File: config.mk
export PLATFORM = asap7
export DESIGN_NAME = spi_flash_reader
export DESIGN_NICKNAME = d
export VERILOG_FILES = /design/src/rtl/spi_flash_reader.sv
export SDC_FILE = /design/constraint.sdc
export NUM_CORES = 1
export LEC_CHECK = 0
export BUFFER_PORTS_ARGS = -buffer_cell BUFx2_ASAP7_75t_R
export CELL_PAD_IN_SITES_DETAIL_PLACEMENT = 0
export CELL_PAD_IN_SITES_GLOBAL_PLACEMENT = 2
export CORE_MARGIN = 1
export CORE_UTILIZATION = 40
export CORNER = TC
export CTS_CLUSTER_DIAMETER = 50
export DETAILED_ROUTE_END_ITERATION = 12
export MAX_ROUTING_LAYER = M5
export PLACE_DENSITY = 0.9
export SYNTH_ARGS = -nofsm -noshare
export SYNTH_HDL_FRONTEND = slang
export SYNTH_SLANG_ARGS = --single-unit
File: constraint.sdc
# times in ps, capacitances in fF
create_clock -name clk -period 370 [get_ports clk]
set_input_delay 74 -clock clk [delete_from_list [all_inputs] [get_ports clk]]
set_output_delay 74 -clock clk [all_outputs]
set_load 5 [all_outputs]
File: src/rtl/spi_flash_reader.sv
// spi_flash_reader: SPI mode-0 master that streams a block out of a NOR flash
// using Fast Read (0x0B, one bit per SCK) or Dual Output Fast Read (0x3B, two
// bits per SCK). Read bytes leave through a valid/ready stream. SCK is held
// low before the edge that would overwrite an unconsumed byte.
module spi_flash_reader #(
  parameter int unsigned CLK_DIV = 2,
  parameter bit          DUAL    = 1'b1
) (
  input  logic        clk,
  input  logic        resetn,
  input  logic        start,
  input  logic [23:0] addr,
  input  logic [15:0] len,
  output logic        busy,
  output logic        done,
  output logic [7:0]  rd_data,
  output logic        rd_valid,
  input  logic        rd_ready,
  output logic        spi_csn,
  output logic        spi_sck,
  output logic        spi_mosi_o,
  output logic        spi_mosi_oe,
  input  logic        spi_mosi_i,
  input  logic        spi_miso_i
);

  localparam logic [7:0] OPCODE        = DUAL ? 8'h3B : 8'h0B;
  localparam logic [4:0] BITS_PER_BYTE = DUAL ? 5'd4 : 5'd8;
  localparam logic [8:0] HALF_RELOAD   = 9'(CLK_DIV - 1);
  localparam logic [8:0] GAP_RELOAD    = 9'(2 * CLK_DIV - 1);

  typedef enum logic [2:0] {IDLE, CMD, ADDR, DUMMY, DATA, HOLD, GAP} state_t;

  state_t      state;
  logic [8:0]  half_cnt;   // clk cycles left in the current SCK half-period
  logic [4:0]  bit_cnt;    // rising edges left in the phase (DATA: in the byte)
  logic [15:0] byte_cnt;   // bytes still to be received
  logic [30:0] tx_sr;      // opcode[6:0] and address still to be shifted out
  logic [6:0]  rx_sr;      // partially assembled byte

  logic       tick;
  logic       accept;
  logic       byte_last_bit;
  logic       stall;
  logic [7:0] rx_next;

  assign tick          = (half_cnt == 9'd0);
  assign accept        = start && !busy;
  assign byte_last_bit = (bit_cnt == 5'd1);
  // Completing a byte while the previous one is still unconsumed would lose it
  assign stall         = byte_last_bit && rd_valid && !rd_ready;
  assign rx_next       = DUAL ? {rx_sr[5:0], spi_miso_i, spi_mosi_i}
                              : {rx_sr[6:0], spi_miso_i};

  // Transaction sequencer: SCK generation, shifting, output stream and status
  always_ff @(posedge clk or negedge resetn) begin
    if (!resetn) begin
      state       <= IDLE;
      half_cnt    <= '0;
      bit_cnt     <= '0;
      byte_cnt    <= '0;
      tx_sr       <= '0;
      rx_sr       <= '0;
      busy        <= 1'b0;
      done        <= 1'b0;
      rd_data     <= '0;
      rd_valid    <= 1'b0;
      spi_csn     <= 1'b1;
      spi_sck     <= 1'b0;
      spi_mosi_o  <= 1'b0;
      spi_mosi_oe <= 1'b0;
    end else begin
      done <= 1'b0;
      if (rd_valid && rd_ready) rd_valid <= 1'b0;
      if (state != IDLE) half_cnt <= tick ? HALF_RELOAD : half_cnt - 9'd1;

      case (state)
        IDLE: begin
          busy <= 1'b0;
          if (accept) begin
            busy <= 1'b1;
            if (len == 16'd0) begin
              done <= 1'b1;
            end else begin
              state       <= CMD;
              spi_csn     <= 1'b0;
              spi_mosi_oe <= 1'b1;
              spi_mosi_o  <= OPCODE[7];
              tx_sr       <= {OPCODE[6:0], addr};
              bit_cnt     <= 5'd8;
              byte_cnt    <= len;
              half_cnt    <= HALF_RELOAD;
            end
          end
        end

        CMD, ADDR, DUMMY: begin
          if (tick) begin
            if (!spi_sck) begin
              spi_sck <= 1'b1;
              bit_cnt <= bit_cnt - 5'd1;
            end else begin
              spi_sck <= 1'b0;
              // MOSI only moves on the falling edge so the flash sees stable data
              if (state != DUMMY) begin
                tx_sr      <= {tx_sr[29:0], 1'b0};
                spi_mosi_o <= tx_sr[30];
              end
              if (bit_cnt == 5'd0) begin
                case (state)
                  CMD: begin
                    state   <= ADDR;
                    bit_cnt <= 5'd24;
                  end
                  ADDR: begin
                    // Release IO0 for the whole dummy phase before the flash drives it
                    state       <= DUMMY;
                    bit_cnt     <= 5'd8;
                    spi_mosi_oe <= 1'b0;
                    spi_mosi_o  <= 1'b0;
                  end
                  default: begin
                    state   <= DATA;
                    bit_cnt <= BITS_PER_BYTE;
                  end
                endcase
              end
            end
          end
        end

        DATA: begin
          if (tick) begin
            if (!spi_sck) begin
              // A stalled edge is simply retried at the next half-period expiry
              if (!stall) begin
                spi_sck <= 1'b1;
                rx_sr   <= rx_next[6:0];
                if (byte_last_bit) begin
                  rd_data  <= rx_next;
                  rd_valid <= 1'b1;
                  byte_cnt <= byte_cnt - 16'd1;
                  bit_cnt  <= BITS_PER_BYTE;
                end else begin
                  bit_cnt <= bit_cnt - 5'd1;
                end
              end
            end else begin
              spi_sck <= 1'b0;
              if (byte_cnt == 16'd0) state <= HOLD;
            end
          end
        end

        HOLD: begin
          if (tick) begin
            state    <= GAP;
            spi_csn  <= 1'b1;
            done     <= 1'b1;
            half_cnt <= GAP_RELOAD;
          end
        end

        GAP: begin
          if (tick) begin
            state <= IDLE;
            busy  <= 1'b0;
          end
        end

        default: state <= IDLE;
      endcase
    end
  end

endmodule

# After elaboration in Yosys (flattened, before gate mapping)
# Index checks and enable logic that the tools add are counted.
[totals]
inputBits = 46
wordCells = 151
reg_bits = 85
out_inout_bits = 15
[op_classes]
n_reduce_logical = 30
mux = 78
n_bitwise = 2
addsub = 3
eq_ne = 24
[op_table]
columns = ["op", "count"]
rows = [
  ["2-to-1 mux 31 bit", 5],
  ["2-to-1 mux 16 bit", 6],
  ["one-hot mux 31 bit (2 select lines)", 1],
  ["2-to-1 mux 5 bit", 9],
  ["2-to-1 mux 9 bit", 5],
  ["logical NOT 16 bit", 2],
  ["one-hot mux 16 bit (2 select lines)", 1],
  ["2-to-1 mux 1 bit", 30],
  ["2-to-1 mux 3 bit", 10],
  ["!= test 2 bit, second input constant", 15],
  ["one-hot mux 9 bit (2 select lines)", 1],
  ["subtractor 16 x 1 -> 16 bit, second input constant", 1],
  ["one-hot mux 3 bit (5 select lines)", 1],
  ["one-hot mux 5 bit (3 select lines)", 1],
  ["AND reduction 7 bit", 2],
  ["one-hot mux 1 bit (2 select lines)", 6],
  ["one-hot mux 5 bit (2 select lines)", 1],
  ["AND reduction 10 bit", 1],
  ["AND reduction 5 bit", 2],
  ["nonzero test 2 bit", 5],
  ["equality test 3 bit, second input constant", 3],
  ["logical NOT 9 bit", 1],
  ["subtractor 9 x 1 -> 9 bit, second input constant", 1],
  ["AND reduction 4 bit", 2],
  ["18 further kinds", 25],
]

# Logic depth before layout (Yosys ltp)
# Gate-level depths: netlist of run 1.
[depth]
ltp_word = 7
depth_mapped = 9

# Worst setup path after synthesis of run 1
# No wires, ideal clock.
[synth_timing]
path_type = "in2reg"
startpoint = "in len[11]"
endpoint = "reg tx_sr[15]"
setup_slack_ps = 37.6
stages = 7
arrival_ps = 313.6
path_cell_list = "OR4x1 > OR5x1 > OAI21x1 > AO21x2 > BUFx4f > BUFx3 > OA21x2"
[synth_via]
elab_chain_cells = 3
[synth_lines]
columns = ["element", "line_no", "source"]
rows = [
  ["from (decl)", "13", "input logic [15:0] len,"],
  ["logical NOT 16 bit", "82", "if (len == 16'd0) begin"],
  ["!= test 2 bit (no line)", "n/a", ""],
  ["AND reduction 6 bit (no line)", "n/a", ""],
  ["to (signal assigned)", "89", "tx_sr <= {OPCODE[6:0], addr};"],
  ["to (signal assigned)", "106", "tx_sr <= {tx_sr[29:0], 1'b0};"],
  ["to (decl)", "38", "logic [30:0] tx_sr;"],
]
# Every way passes these cells.
# A chain may end at the register's enable or synchronous reset.

# Final worst setup path of run 1
[layout_timing]
startpoint = "reg half_cnt[3]"
endpoint = "reg tx_sr[6]"
[layout_via]
elab_chain_cells = 3
[layout_lines]
columns = ["element", "line_no", "source"]
rows = [
  ["from (decl)", "35", "logic [8:0] half_cnt;"],
  ["from (signal assigned)", "75", "if (state != IDLE) half_cnt <= tick ? HALF_RELOAD : half_cnt - 9'd1;"],
  ["logical NOT 9 bit", "47", "assign tick = (half_cnt == 9'd0);"],
  ["!= test 2 bit (no line)", "n/a", ""],
  ["AND reduction 6 bit (no line)", "n/a", ""],
]
# Every way passes these cells.

==> metrics.md, run 1 <==
| Metric | Value |
|---|---|
| Post-synthesis compound-gate area fraction | `0.2709` |
| Min Tclk post-route | `342.5 ps` |
| GR Util M3 | `0.1366` |
| Final setup vio count | `0` |
| Core Box Area | `168.7 sq um` |
| CTS Root Buffer Type | `BUFx4` |
| Slew @ Worst Pin | `166.5 ps` |
| Outcome | `finished, final reports clean` |
| Share of layout cells above drive strength 1 | `0.2724` |
| Final Wtd Congestion | `0.6080` |
| Post-synthesis adder-cell area fraction | `0` |
| Power Internal | `0.2626 mW` |
| Critical R2R Launch | `half_cnt[3]` |
| Hold Path Stages | `3` |
| Starting density of the core | `0.4062` |
| Xor-xnor portion of the synthesized cell area | `0.007023` |
| Max-cap viol count | `0` |
| Final worst slack | `27.51 ps` |
| Final wirelength | `1325 microns` |
| Final Hold Viols | `0` |
| Setup TNS | `0 ps` |
| Die Area | `227.6 sq um` |
| Post-DRT Antenna Nets | `0` |
| Pre-antenna DRT Iters | `4` |
| Register area share after synthesis | `0.4703` |
| DRC Markers | `0` |
| Pre-CTS WS | `9.209 ps` |
| Worst setup EP type | `flop` |
| Num rows | `48` |
| Switching Fraction | `0.3019` |
| Clock share of power | `0.451` |
| Die Ht | `15.09 microns` |
| Synth-to-layout area growth | `17.96%` |
| R2R Setup Slk | `28 ps` |
| Clk sinks | `85` |
| Vias per Instance | `6.813` |
| Diodes inserted | `0` |
| Clk slew on worst S/H paths | `26 ps` |
| Hold Path Sink | `byte_cnt[3]` |
| Max Clk Rate | `2.920 GHz` |
| I/O pin count | `61` |
| Post-Synthesis Cells | `473` |
| Yosys warning count | `1` |
| Worst-Skew Late Latency | `66 ps` |
| Global route total overflow | `0` |
| Post-CTS sizing | `0` |
| CP required | `420 ps` |
| Setup CP Type | `flop to flop` |
| Hold Buf Count CTS | `0` |
| Post-CTS Setup Repair Bufs | `0` |
| Initial DRC Count | `160` |
| Tot Pwr | `0.3762 mW` |
| Worst Path Arrival | `393 ps` |
| Worst reg2reg path depth | `7` |
| Power per cell area | `4656 mW/mm^2` |
| Via count | `4905` |
| Static Leak | `67.85 nW` |
| Hold path startpoint | `len[3]` |
| H-Tree Depth | `3` |
| Critical Path Fanout Max | `32` |
| M4 Track Usage GR | `0.01914` |
| Worst-case clock buffer depth | `2` |
| Layout Nets | `665` |
| WL/cell | `1.840 microns` |
| Die width | `15.09 microns` |
| #FFs+latches synth | `85` |
| RR Endpoint | `tx_sr[6]` |
| Reg power frac | `0.481` |
| Startpoint Class | `flop` |
| Simple-gate area share of the yosys netlist | `0.1937` |
| Switching power | `0.1136 mW` |
| Final Max Slew Viols | `0` |
| Hold/Removal Path Class | `input pin to flop` |
| Mapped Area | `68.51 sq um` |
| Largest family of logic cells by synthesized area | `compound AO/OA/AOI/OAI gates` |
| Syn_area_per_cell | `0.1448 sq um` |
| Comb pwr share | `0.068` |
| M2 usage | `0.1761` |
| Tcrit/Tclk final | `0.9257` |
| GRT Total Usage | `0.09460` |
| Max IR drop VDD | `1.625 mV` |
| Relative slew slack | `0.4796` |
| First-pass GRT wire length | `2151 microns` |
| Global routing's busiest layer | `M2` |
| Filler Cell Count | `892` |
| Largest net degree at the start of global routing | `50` |
| RSZ-0062 raised after global routing | `no` |
| Buffers added on ports | `60` |
| Clock Skew | `5.190 ps` |
| Cts bufs inserted | `9` |
| Yosys cell types | `34` |
| CTS tree | `built` |
| DP HPWL | `953.2 microns` |
| Vias in the first global route | `4436` |
[Yosys cell counts]
master	instances	share of area
AND5x1	2	0.0034
BUFx3	5	0.0064
AO21x1	61	0.078
BUFx6f	1	0.0021
AO32x1	5	0.0085
AO221x1	3	0.0064
BUFx4f	1	0.0017
AOI21x1	20	0.034
OR5x1	3	0.0051
XNOR2x2	3	0.0070
AO22x1	7	0.013
OAI22x1	7	0.015
BUFx2	21	0.022
AOI211x1	1	0.0026
AND2x2	14	0.018
AND3x1	28	0.036
AND4x1	10	0.015
AND5x2	1	0.0043
OR3x1	6	0.0077
OA21x2	45	0.067
OR4x1	5	0.0074
OAI21x1	8	0.014
NAND2x1	38	0.049
AO21x2	1	0.0015
NOR2x1	32	0.041
OR2x2	2	0.0026
TIEHIx1	1	0.00064
AOI22x1	8	0.017
OA22x2	1	0.0021
NAND3x1	1	0.0023
INVx1	39	0.025
OA211x2	7	0.012
DFFASRHQNx1	85	0.47
AND3x4	1	0.0030
[placed cells by master, fill, tap and decap left out, types with 2 or more instances in the layout]
cell,instances
AO221x1,3
AO32x1,5
OR5x1,3
XNOR2x2,3
INVx3,2
OAI22x1,7
AND5x1,2
BUFx2,61
AOI21x1,20
DFFASRHQNx1,85
NAND2x1,38
AO22x1,7
BUFx4,9
BUFx3,14
NOR2x1,32
OR4x1,5
OR2x2,2
AND4x1,10
OAI21x1,8
BUFx6f,5
OR3x1,6
AND2x2,14
AO21x1,61
AOI22x1,8
AND3x1,28
TIEHIx1,85
OA21x2,45
OA211x2,7
INVx1,39
[kinds of logic (layout without fill, tap and decap cells)]
logic type | count (synthesis) | in the layout
AOI/OAI and AO/OA | 174 | 174
xor gates and xnor gates | 3 | 3
buffers and inverters | 67 | 134
DFF | 85 | 85
other | 1 | 85
and+or+nand+nor | 143 | 143
[worst max path at each step]
| stage | startpoint | end | slack [ps] | depth (start not counted) |
|---|---|---|---|---|
| 3_3_place_gp | len[11] | byte_cnt[3] | 15 | 8 |
| 5_1_grt | half_cnt[3] | tx_sr[7] | 20 | 7 |
| 2_1_floorplan | len[11] | tx_sr[15] | 38 | 7 |
| 4_1_cts | half_cnt[3] | tx_sr[3] | 34 | 7 |
| 3_5_place_dp | len[11] | rd_data[6] | 9 | 8 |
| 6_report | half_cnt[3] | tx_sr[6] | 28 | 7 |
[area by class of cell]
class	count	area (sq um)	share of cell area
Clock buffer	12	1.371	0.01696
Clock inverter	4	0.3645	0.004510
Inverter	39	1.706	0.02111
Multi-Input combinational cell	320	32.31	0.3998
Sequential cell	85	32.22	0.3987
Tap cell	96	2.799	0.03464
Tie cell	85	3.718	0.04600
Timing Repair Buffer	79	6.328	0.07830
[power by group through the flow]
stage	Sequential, mW	Clock [mW]	Combinational [mW]
global placement	0.187	0	0.0253
CTS	0.181	0.172	0.0254
global route	0.181	0.181	0.0274
finish	0.181	0.170	0.0254
floorplan	0.187	0	0.00926
detailed placement	0.187	0	0.0253
[flip-flops by register name (all words and copies together), names as in the netlist]
name	flops
busy	1
rx_sr	6
half_cnt	9
bit_cnt	5
rd_data	8
state	3
spi_mosi_oe	1
byte_cnt	16
rd_valid	1
done	1
spi_mosi_o	1
tx_sr	31
spi_sck	1
spi_csn	1
[per-layer routing]
layer	wire [microns]	part of all wire
M7	0	0
M6	0	0
M5	42	0.032
M4	96	0.072
M3	632	0.48
M2	554	0.42
[through the flow]
stage	hold WS (ps)	cells	util	cell area, sq um
final	26.96	720	0.4792	80.82
after global routing	22.73	720	0.4792	80.82
after CTS	24.72	720	0.4792	80.82
after detailed placement	56.14	704	0.4689	79.08
after global placement	55.96	704	0.4689	79.08
after floorplan	47.33	557	-	72.19
[worst max-delay path: stages (launching register included)]
cell         delay (ps)
DFFASRHQNx1          81
AND5x2               57
NAND2x1              20
OR4x1                44
AO21x2               35
BUFx6f               32
NAND2x1              20
OA21x2               23
Power figures use the tool's default switching activity.
==> run 2, diff against run 1 <==
==> constraint.sdc (replaced) <==
# times in ps, capacitances in fF
create_clock -name clk -period 380 [get_ports clk]
set_input_delay 76 -clock clk [delete_from_list [all_inputs] [get_ports clk]]
set_output_delay 76 -clock clk [all_outputs]
set_load 5 [all_outputs]
==> run 2 against run 1 <==
Compared with the run above:
- clock power is essentially flat
- via count hardly changed
- sequential share of layout area about the same
- wire length grew 1.2%
- worst setup slack got worse by 3.1 ps
- power is 1.8% lower
- fmax decreased by 3.7%
- design area hardly changed
- die area did not move
- cell count is 0.28% lower
- first-iteration DRC count shrank 31%
- critical path depth did not move
- critical path type unchanged
- largest power group unchanged
- highest routed layer unchanged
==> metrics.md, run 2 (synthesized netlist as in run 1, its figures left out) <==
| Metric | Value |
|---|---|
| Worst Path Arrival | `407 ps (+14 ps)` |
| Final Max Slew Viols | `0 (unchanged)` |
| Diodes inserted | `0 (unchanged)` |
| Num rows | `48 (unchanged)` |
| M3 WL post-DR | `639 microns (+1.1%)` |
| DP HPWL | `963.7 microns (+1.1%)` |
| Via count | `4902 (-0.061%)` |
| Layout Nets | `663 (-0.30%)` |
| Clock Skew | `5.594 ps (+0.4040 ps)` |
| Final Hold Viols | `0 (unchanged)` |
| Worst setup EP type | `flop` |
| Synth-to-layout area growth | `17.92% (about the same)` |
| Post-CTS Setup Repair Bufs | `0 (unchanged)` |
| Tcrit/Tclk final | `0.9357 (+0.01006)` |
| Tot Pwr | `0.3694 mW (-1.8%)` |
| Largest register by flop count | `tx_sr` |
| CTS Root Buffer Type | `BUFx4` |
| Pre-CTS WS | `9.324 ps (+0.1156 ps)` |
| Max IR drop VDD | `1.765 mV (+8.6%)` |
| WL/cell | `1.868 microns (+1.5%)` |
| Die Area | `227.6 sq um (unchanged)` |
| Vias per Instance | `6.827 (+0.22%)` |
| Max reg flops | `31 (unchanged)` |
| Outcome | `finished, final reports clean` |
| Worst-Skew Late Latency | `66 ps (about the same)` |
| Largest net degree at the start of global routing | `48 (-4.0%)` |
| Die Ht | `15.09 microns (unchanged)` |
| WL M2 | `555 microns (+0.18%)` |
| Final setup vio count | `0 (unchanged)` |
| Slew @ Worst Pin | `159.8 ps (-6.771 ps)` |
| Pre-antenna DRT Iters | `4 (unchanged)` |
| Highest routed metal layer | `M5` |
| Max-cap viol count | `0 (unchanged)` |
| Cts bufs inserted | `9 (unchanged)` |
| Reg power frac | `0.477 (-0.004)` |
| Post-DRT Antenna Nets | `0 (unchanged)` |
| CP required | `431 ps (+11 ps)` |
| I/O pin count | `61 (unchanged)` |
| Clk sinks | `85 (unchanged)` |
| Min Tclk post-route | `355.6 ps (+13.08 ps)` |
| Switching Fraction | `0.3094 (+0.007549)` |
| Power per cell area | `4573 mW/mm^2 (-1.8%)` |
| Critical Path Fanout Max | `32 (unchanged)` |
| Hold/Removal Path Class | `input pin to flop` |
| Worst path most repeated cell | `NAND2x1` |
| Max Clk Rate | `2.812 GHz (-3.7%)` |
| Share of layout cells above drive strength 1 | `0.2701 (-0.002339)` |
| Final Wtd Congestion | `0.6084 (about the same)` |
| CTS tree | `built` |
| Setup CP Type | `flop to flop` |
| Global route total overflow | `0 (unchanged)` |
| Top delay family on crit path | `simple AND/OR/NAND/NOR gates` |
| Initial DRC Count | `111 (-31%)` |
| First-pass GRT wire length | `2210 microns (+2.7%)` |
| Slowest cell on the critical path | `DFFASRHQNx1` |
| Relative slew slack | `0.5008 (+0.02116)` |
| Comb pwr share | `0.067 (about the same)` |
| Setup TNS | `0 ps (unchanged)` |
| Clk slew on worst S/H paths | `27 ps (about the same)` |
| Worst path max stage delay | `81 ps (about the same)` |
| CP Buf/Inv Count | `1 (unchanged)` |
| Critical path, cell by cell | `AND5x2, NAND2x1, OR4x1, AO21x2, BUFx6f, NAND2x1, OA21x2` |
| Clock share of power | `0.456 (+0.005)` |
| R2R Setup Slk | `24 ps (-3 ps)` |
| Hold Buf Count CTS | `0 (unchanged)` |
| Final worst slack | `24.43 ps (-3.079 ps)` |
| RSZ-0062 raised after global routing | `no` |
| Largest registers | `tx_sr (31), byte_cnt (16), half_cnt (9)` |
| H-Tree Depth | `3 (unchanged)` |
| Core Box Area | `168.7 sq um (unchanged)` |
| Worst-case clock buffer depth | `2 (unchanged)` |
| Vias in the first global route | `4625 (+4.3%)` |
| M4 WL | `101 microns (+5.2%)` |
| Starting density of the core | `0.4062 (unchanged)` |
| GRT Total Usage | `0.09636 (+0.001761)` |
| DRC Markers | `0 (unchanged)` |
| Filler Cell Count | `904 (+1.3%)` |
| Static Leak | `67.23 nW (-0.90%)` |
| Die width | `15.09 microns (unchanged)` |
| Commonest cells after routing, fill and taps aside | `DFFASRHQNx1 (85), TIEHIx1 (85), AO21x1 (61)` |
| Buffers added on ports | `60 (unchanged)` |
| Post-CTS sizing | `0 (unchanged)` |
| Startpoint Class | `flop` |
| Power Internal | `0.2550 mW (-2.9%)` |
| Final wirelength | `1341 microns (+1.2%)` |
| Switching power | `0.1143 mW (+0.64%)` |
==> run 2: layout make-up <==
type	instances	area, sq um	share of cell area
Inverter	39	1.706	0.02112
Timing Repair Buffer	77	6.036	0.07472
Tie cell	85	3.718	0.04602
Tap cell	96	2.799	0.03465
Multi-Input combinational cell	320	32.31	0.3999
Clock inverter	5	0.6998	0.008663
Sequential cell	85	32.22	0.3988
Clock buffer	11	1.298	0.01606
==> run 2: through the flow <==
step	utilization	cell area, sq um	cells	hold slack [ps]
finish	0.4790	80.79	718	28.26
global route	0.4790	80.79	718	24.12
CTS	0.4790	80.79	718	26.13
detailed placement	0.4672	78.79	702	57.03
global placement	0.4672	78.79	702	56.21
floorplan	-	72.19	557	49.33
==> run 2: worst paths after layout <==
| path | depth (start not counted) | to | from |
|---|---|---|---|
| worst max-delay path | 7 | tx_sr[6] | half_cnt[3] |
| worst min-delay path | 2 | rx_sr[1] | spi_miso_i |
| max in group asynchronous | 2 | rx_sr[3] | resetn |
| worst min register to register | 1 | byte_cnt[15] | byte_cnt[15] |
| worst max register to register | 7 | tx_sr[6] | half_cnt[3] |
| min in group asynchronous | 1 | bit_cnt[2] | resetn |
==> run 2: per-layer routing <==
metal  vias to the layer above  track usage
M6                           0            -
M1                        1862            -
M5                           0      0.02518
M4                          42      0.01949
M2                        2756       0.1771
M7                           -            -
M3                         242       0.1413
==> run 2: worst register-to-register path: stages, from the launching register on <==
cell and delay [ps]:
DFFASRHQNx1 81, AND5x2 58, NAND2x1 22, OR4x1 45
AO21x2 42, BUFx6f 40, NAND2x1 30, OA21x2 23
==> run 2: power groups by stage <==
| stage | Sequential, mW | Clock [mW] | Combinational, mW |
|---|---|---|---|
| 6_report | 0.176 | 0.169 | 0.0246 |
| 3_3_place_gp | 0.182 | 0 | 0.0244 |
| 4_1_cts | 0.176 | 0.172 | 0.0245 |
| 5_1_grt | 0.176 | 0.180 | 0.0264 |
| 2_1_floorplan | 0.182 | 0 | 0.00902 |
| 3_5_place_dp | 0.182 | 0 | 0.0244 |
==> run 3, diff against run 2 <==
--- a/config.mk
+++ b/config.mk
@@ -8,6 +8,7 @@
 export BUFFER_PORTS_ARGS = -buffer_cell BUFx2_ASAP7_75t_R
 export CELL_PAD_IN_SITES_DETAIL_PLACEMENT = 0
 export CELL_PAD_IN_SITES_GLOBAL_PLACEMENT = 2
+export CORE_ASPECT_RATIO = 0.75
 export CORE_MARGIN = 1
 export CORE_UTILIZATION = 40
 export CORNER = TC
@@ -15,6 +16,7 @@
 export DETAILED_ROUTE_END_ITERATION = 12
 export MAX_ROUTING_LAYER = M5
 export PLACE_DENSITY = 0.9
+export REMOVE_ABC_BUFFERS = 1
 export SYNTH_ARGS = -nofsm -noshare
 export SYNTH_HDL_FRONTEND = slang
 export SYNTH_SLANG_ARGS = --single-unit
==> run 3 against run 2 <==
Compared with the run above:
- design area shrank 0.11%
- via count is essentially flat
- sequential cell count is the same
- power grew 0.57%
- largest power group unchanged
- sequential share of layout area is essentially flat
- highest routed layer unchanged
- fmax grew 5.3%
- clock-buffer cell count shrank 1
- combinational power is essentially flat
- worst setup slack gained 18 ps
- die area grew 0.23%
==> metrics.md, run 3 (synthesized netlist as in run 1, its figures left out) <==
| Metric | Value |
|---|---|
| CP required | `432 ps (about the same)` |
| M2 usage | `0.1855 (+0.008476)` |
| Pre-antenna DRT Iters | `4 (unchanged)` |
| Largest registers | `tx_sr (31), byte_cnt (16), half_cnt (9)` |
| Largest net degree at the start of global routing | `50 (+4.2%)` |
| Starting density of the core | `0.4108 (+0.004579)` |
| Synth-to-layout area growth | `17.79%` |
| Worst Path Arrival | `390 ps (-16 ps)` |
| CTS Root Buffer Type | `BUFx4` |
| CTS tree | `built` |
| Max Clk Rate | `2.961 GHz (+5.3%)` |
| Outcome | `finished, final reports clean` |
| Worst setup EP type | `flop` |
| Worst-Skew Late Latency | `67 ps (about the same)` |
| Share of layout cells above drive strength 1 | `0.2677 (-0.002355)` |
| Via count | `4906 (+0.082%)` |
| Largest register by flop count | `tx_sr` |
| Vias per Instance | `6.989 (+2.4%)` |
| Dpl cell area | `78.32 sq um (-0.59%)` |
| Buffers added on ports | `60 (unchanged)` |
| Layout Nets | `661 (-0.30%)` |
| DP HPWL | `979.2 microns (+1.6%)` |
| Final setup vio count | `0 (unchanged)` |
| Min Tclk post-route | `337.8 ps (-17.79 ps)` |
| Global routing's busiest layer | `M2` |
| Vias in the first global route | `4652 (+0.58%)` |
| Final Wtd Congestion | `0.6276 (+3.2%)` |
| Area of the multi-input gates | `32.31 sq um (unchanged)` |
| Final Max Slew Viols | `0 (unchanged)` |
| Fin util | `0.4839 (+0.004877)` |
| Hold Buf Count CTS | `0 (unchanged)` |
| Hold WS | `26.69 ps (-1.575 ps)` |
| Static Leak | `67.05 nW (-0.27%)` |
| CP Buf/Inv Count | `1 (unchanged)` |
| RSZ-0062 raised after global routing | `no` |
| Relative slew slack | `0.4445 (-0.05626)` |
| Max-cap viol count | `0 (unchanged)` |
| FF/Latch Area | `32.22 sq um (unchanged)` |
| Clk slew on worst S/H paths | `29 ps (+2 ps)` |
| Startpoint Class | `flop` |
| Global route total overflow | `0 (unchanged)` |
| Cts bufs inserted | `9 (unchanged)` |
| Top delay family on crit path | `simple AND/OR/NAND/NOR gates` |
| I/O pin count | `61 (unchanged)` |
| Pre-CTS WS | `11.60 ps (+2.271 ps)` |
| Worst-case clock buffer depth | `2 (unchanged)` |
| Core Box Area | `166.8 sq um (-1.1%)` |
| Final wirelength | `1365 microns (+1.8%)` |
| Max IR drop VDD | `2.062 mV (+17%)` |
| Final worst slack | `42.22 ps (+17.79 ps)` |
| Finished Cell Area | `80.70 sq um (-0.11%)` |
| Switching Fraction | `0.3301 (+0.02067)` |
| Slew @ Worst Pin | `177.8 ps (+18.00 ps)` |
| Setup CP Type | `flop to flop` |
| Worst path max stage delay | `82 ps (about the same)` |
| Post-CTS sizing | `0 (unchanged)` |
| Final Hold Viols | `0 (unchanged)` |
| M4 Track Usage GR | `0.02571 (+0.006218)` |
| Post-DRT Antenna Nets | `0 (unchanged)` |
| Switching power | `0.1227 mW (+7.3%)` |
| Die Area | `228.1 sq um (+0.23%)` |
| Die Ht | `13.33 microns (-12%)` |
| Power per cell area | `4604 mW/mm^2 (+0.68%)` |
| Num rows | `41 (-15%)` |
| WL/cell | `1.944 microns (+4.1%)` |
| Hold/Removal Path Class | `input pin to flop` |
| Initial DRC Count | `164 (+48%)` |
| Critical Path Fanout Max | `32 (unchanged)` |
| Power Internal | `0.2488 mW (-2.4%)` |
| Clock Skew | `5.070 ps (-0.5231 ps)` |
| Slowest cell on the critical path | `DFFASRHQNx1` |
| Clock share of power | `0.459 (+0.003)` |
| GR Util M3 | `0.1367 (-0.004587)` |
| Clk sinks | `85 (unchanged)` |
| First-pass GRT wire length | `2236 microns (+1.2%)` |
| Comb pwr share | `0.067 (about the same)` |
| Die width | `17.11 microns (+13%)` |
| Diodes inserted | `0 (unchanged)` |
| Worst path most repeated cell | `NAND2x1` |
| Max reg flops | `31 (unchanged)` |
| DRC Markers | `0 (unchanged)` |
| Filler Cell Count | `875 (-3.2%)` |
| GRT Total Usage | `0.09646 (+0.0001036)` |
| Critical path, cell by cell | `AND5x2, NAND2x1, OR4x1, AO21x2, BUFx6f, NAND2x1, OA21x2` |
| Commonest cells after routing, fill and taps aside | `DFFASRHQNx1 (85), TIEHIx1 (85), AO21x1 (61)` |
| Reg power frac | `0.474 (-0.003)` |
| Tcrit/Tclk final | `0.8889 (-0.04683)` |
| Post-CTS Setup Repair Bufs | `0 (unchanged)` |
| H-Tree Depth | `3 (unchanged)` |
run 3: through the flow:
step	power, mW	TNS (ps)	cells
2_1_floorplan	0.1914	-2692	529
3_3_place_gp	0.2070	0	686
3_5_place_dp	0.2072	0	686
4_1_cts	0.3740	0	702
5_1_grt	0.3843	0	702
6_report	0.3715	0	702
run 3: final timing paths:
kind	startpoint	end	slack, ps	cells past startpoint
max	half_cnt[3]	tx_sr[20]	42	7
min reg2reg	byte_cnt[15]	byte_cnt[15]	56	1
min	spi_miso_i	rx_sr[1]	27	2
max reg2reg	half_cnt[3]	tx_sr[20]	42	7
min in group asynchronous	resetn	tx_sr[2]	34	1
max in group asynchronous	resetn	byte_cnt[7]	236	2
run 3: per-layer routing:
layer | wire [microns] | share of wire
M7 | 0 | 0
M6 | 0 | 0
M5 | 34 | 0.025
M4 | 109 | 0.080
M3 | 640 | 0.47
M2 | 582 | 0.43
run 3: area by class of cell:
| cell class | instances | area share |
|---|---|---|
| tap | 82 | 0.02963 |
| clock buffer | 10 | 0.01391 |
| timing repair buffer | 75 | 0.07407 |
| sequential | 85 | 0.3993 |
| clock inverter | 6 | 0.01554 |
| multi-input combinational | 320 | 0.4004 |
| tie | 85 | 0.04607 |
| inverter | 39 | 0.02114 |
run 3: power by group through the flow:
stage / combinational [mW] / clock, mW / sequential (mW)
floorplan: 0.00901 / 0 / 0.182
global placement: 0.0246 / 0 / 0.182
detailed placement: 0.0248 / 0 / 0.182
CTS: 0.0248 / 0.173 / 0.176
global route: 0.0267 / 0.182 / 0.176
finish: 0.0248 / 0.171 / 0.176
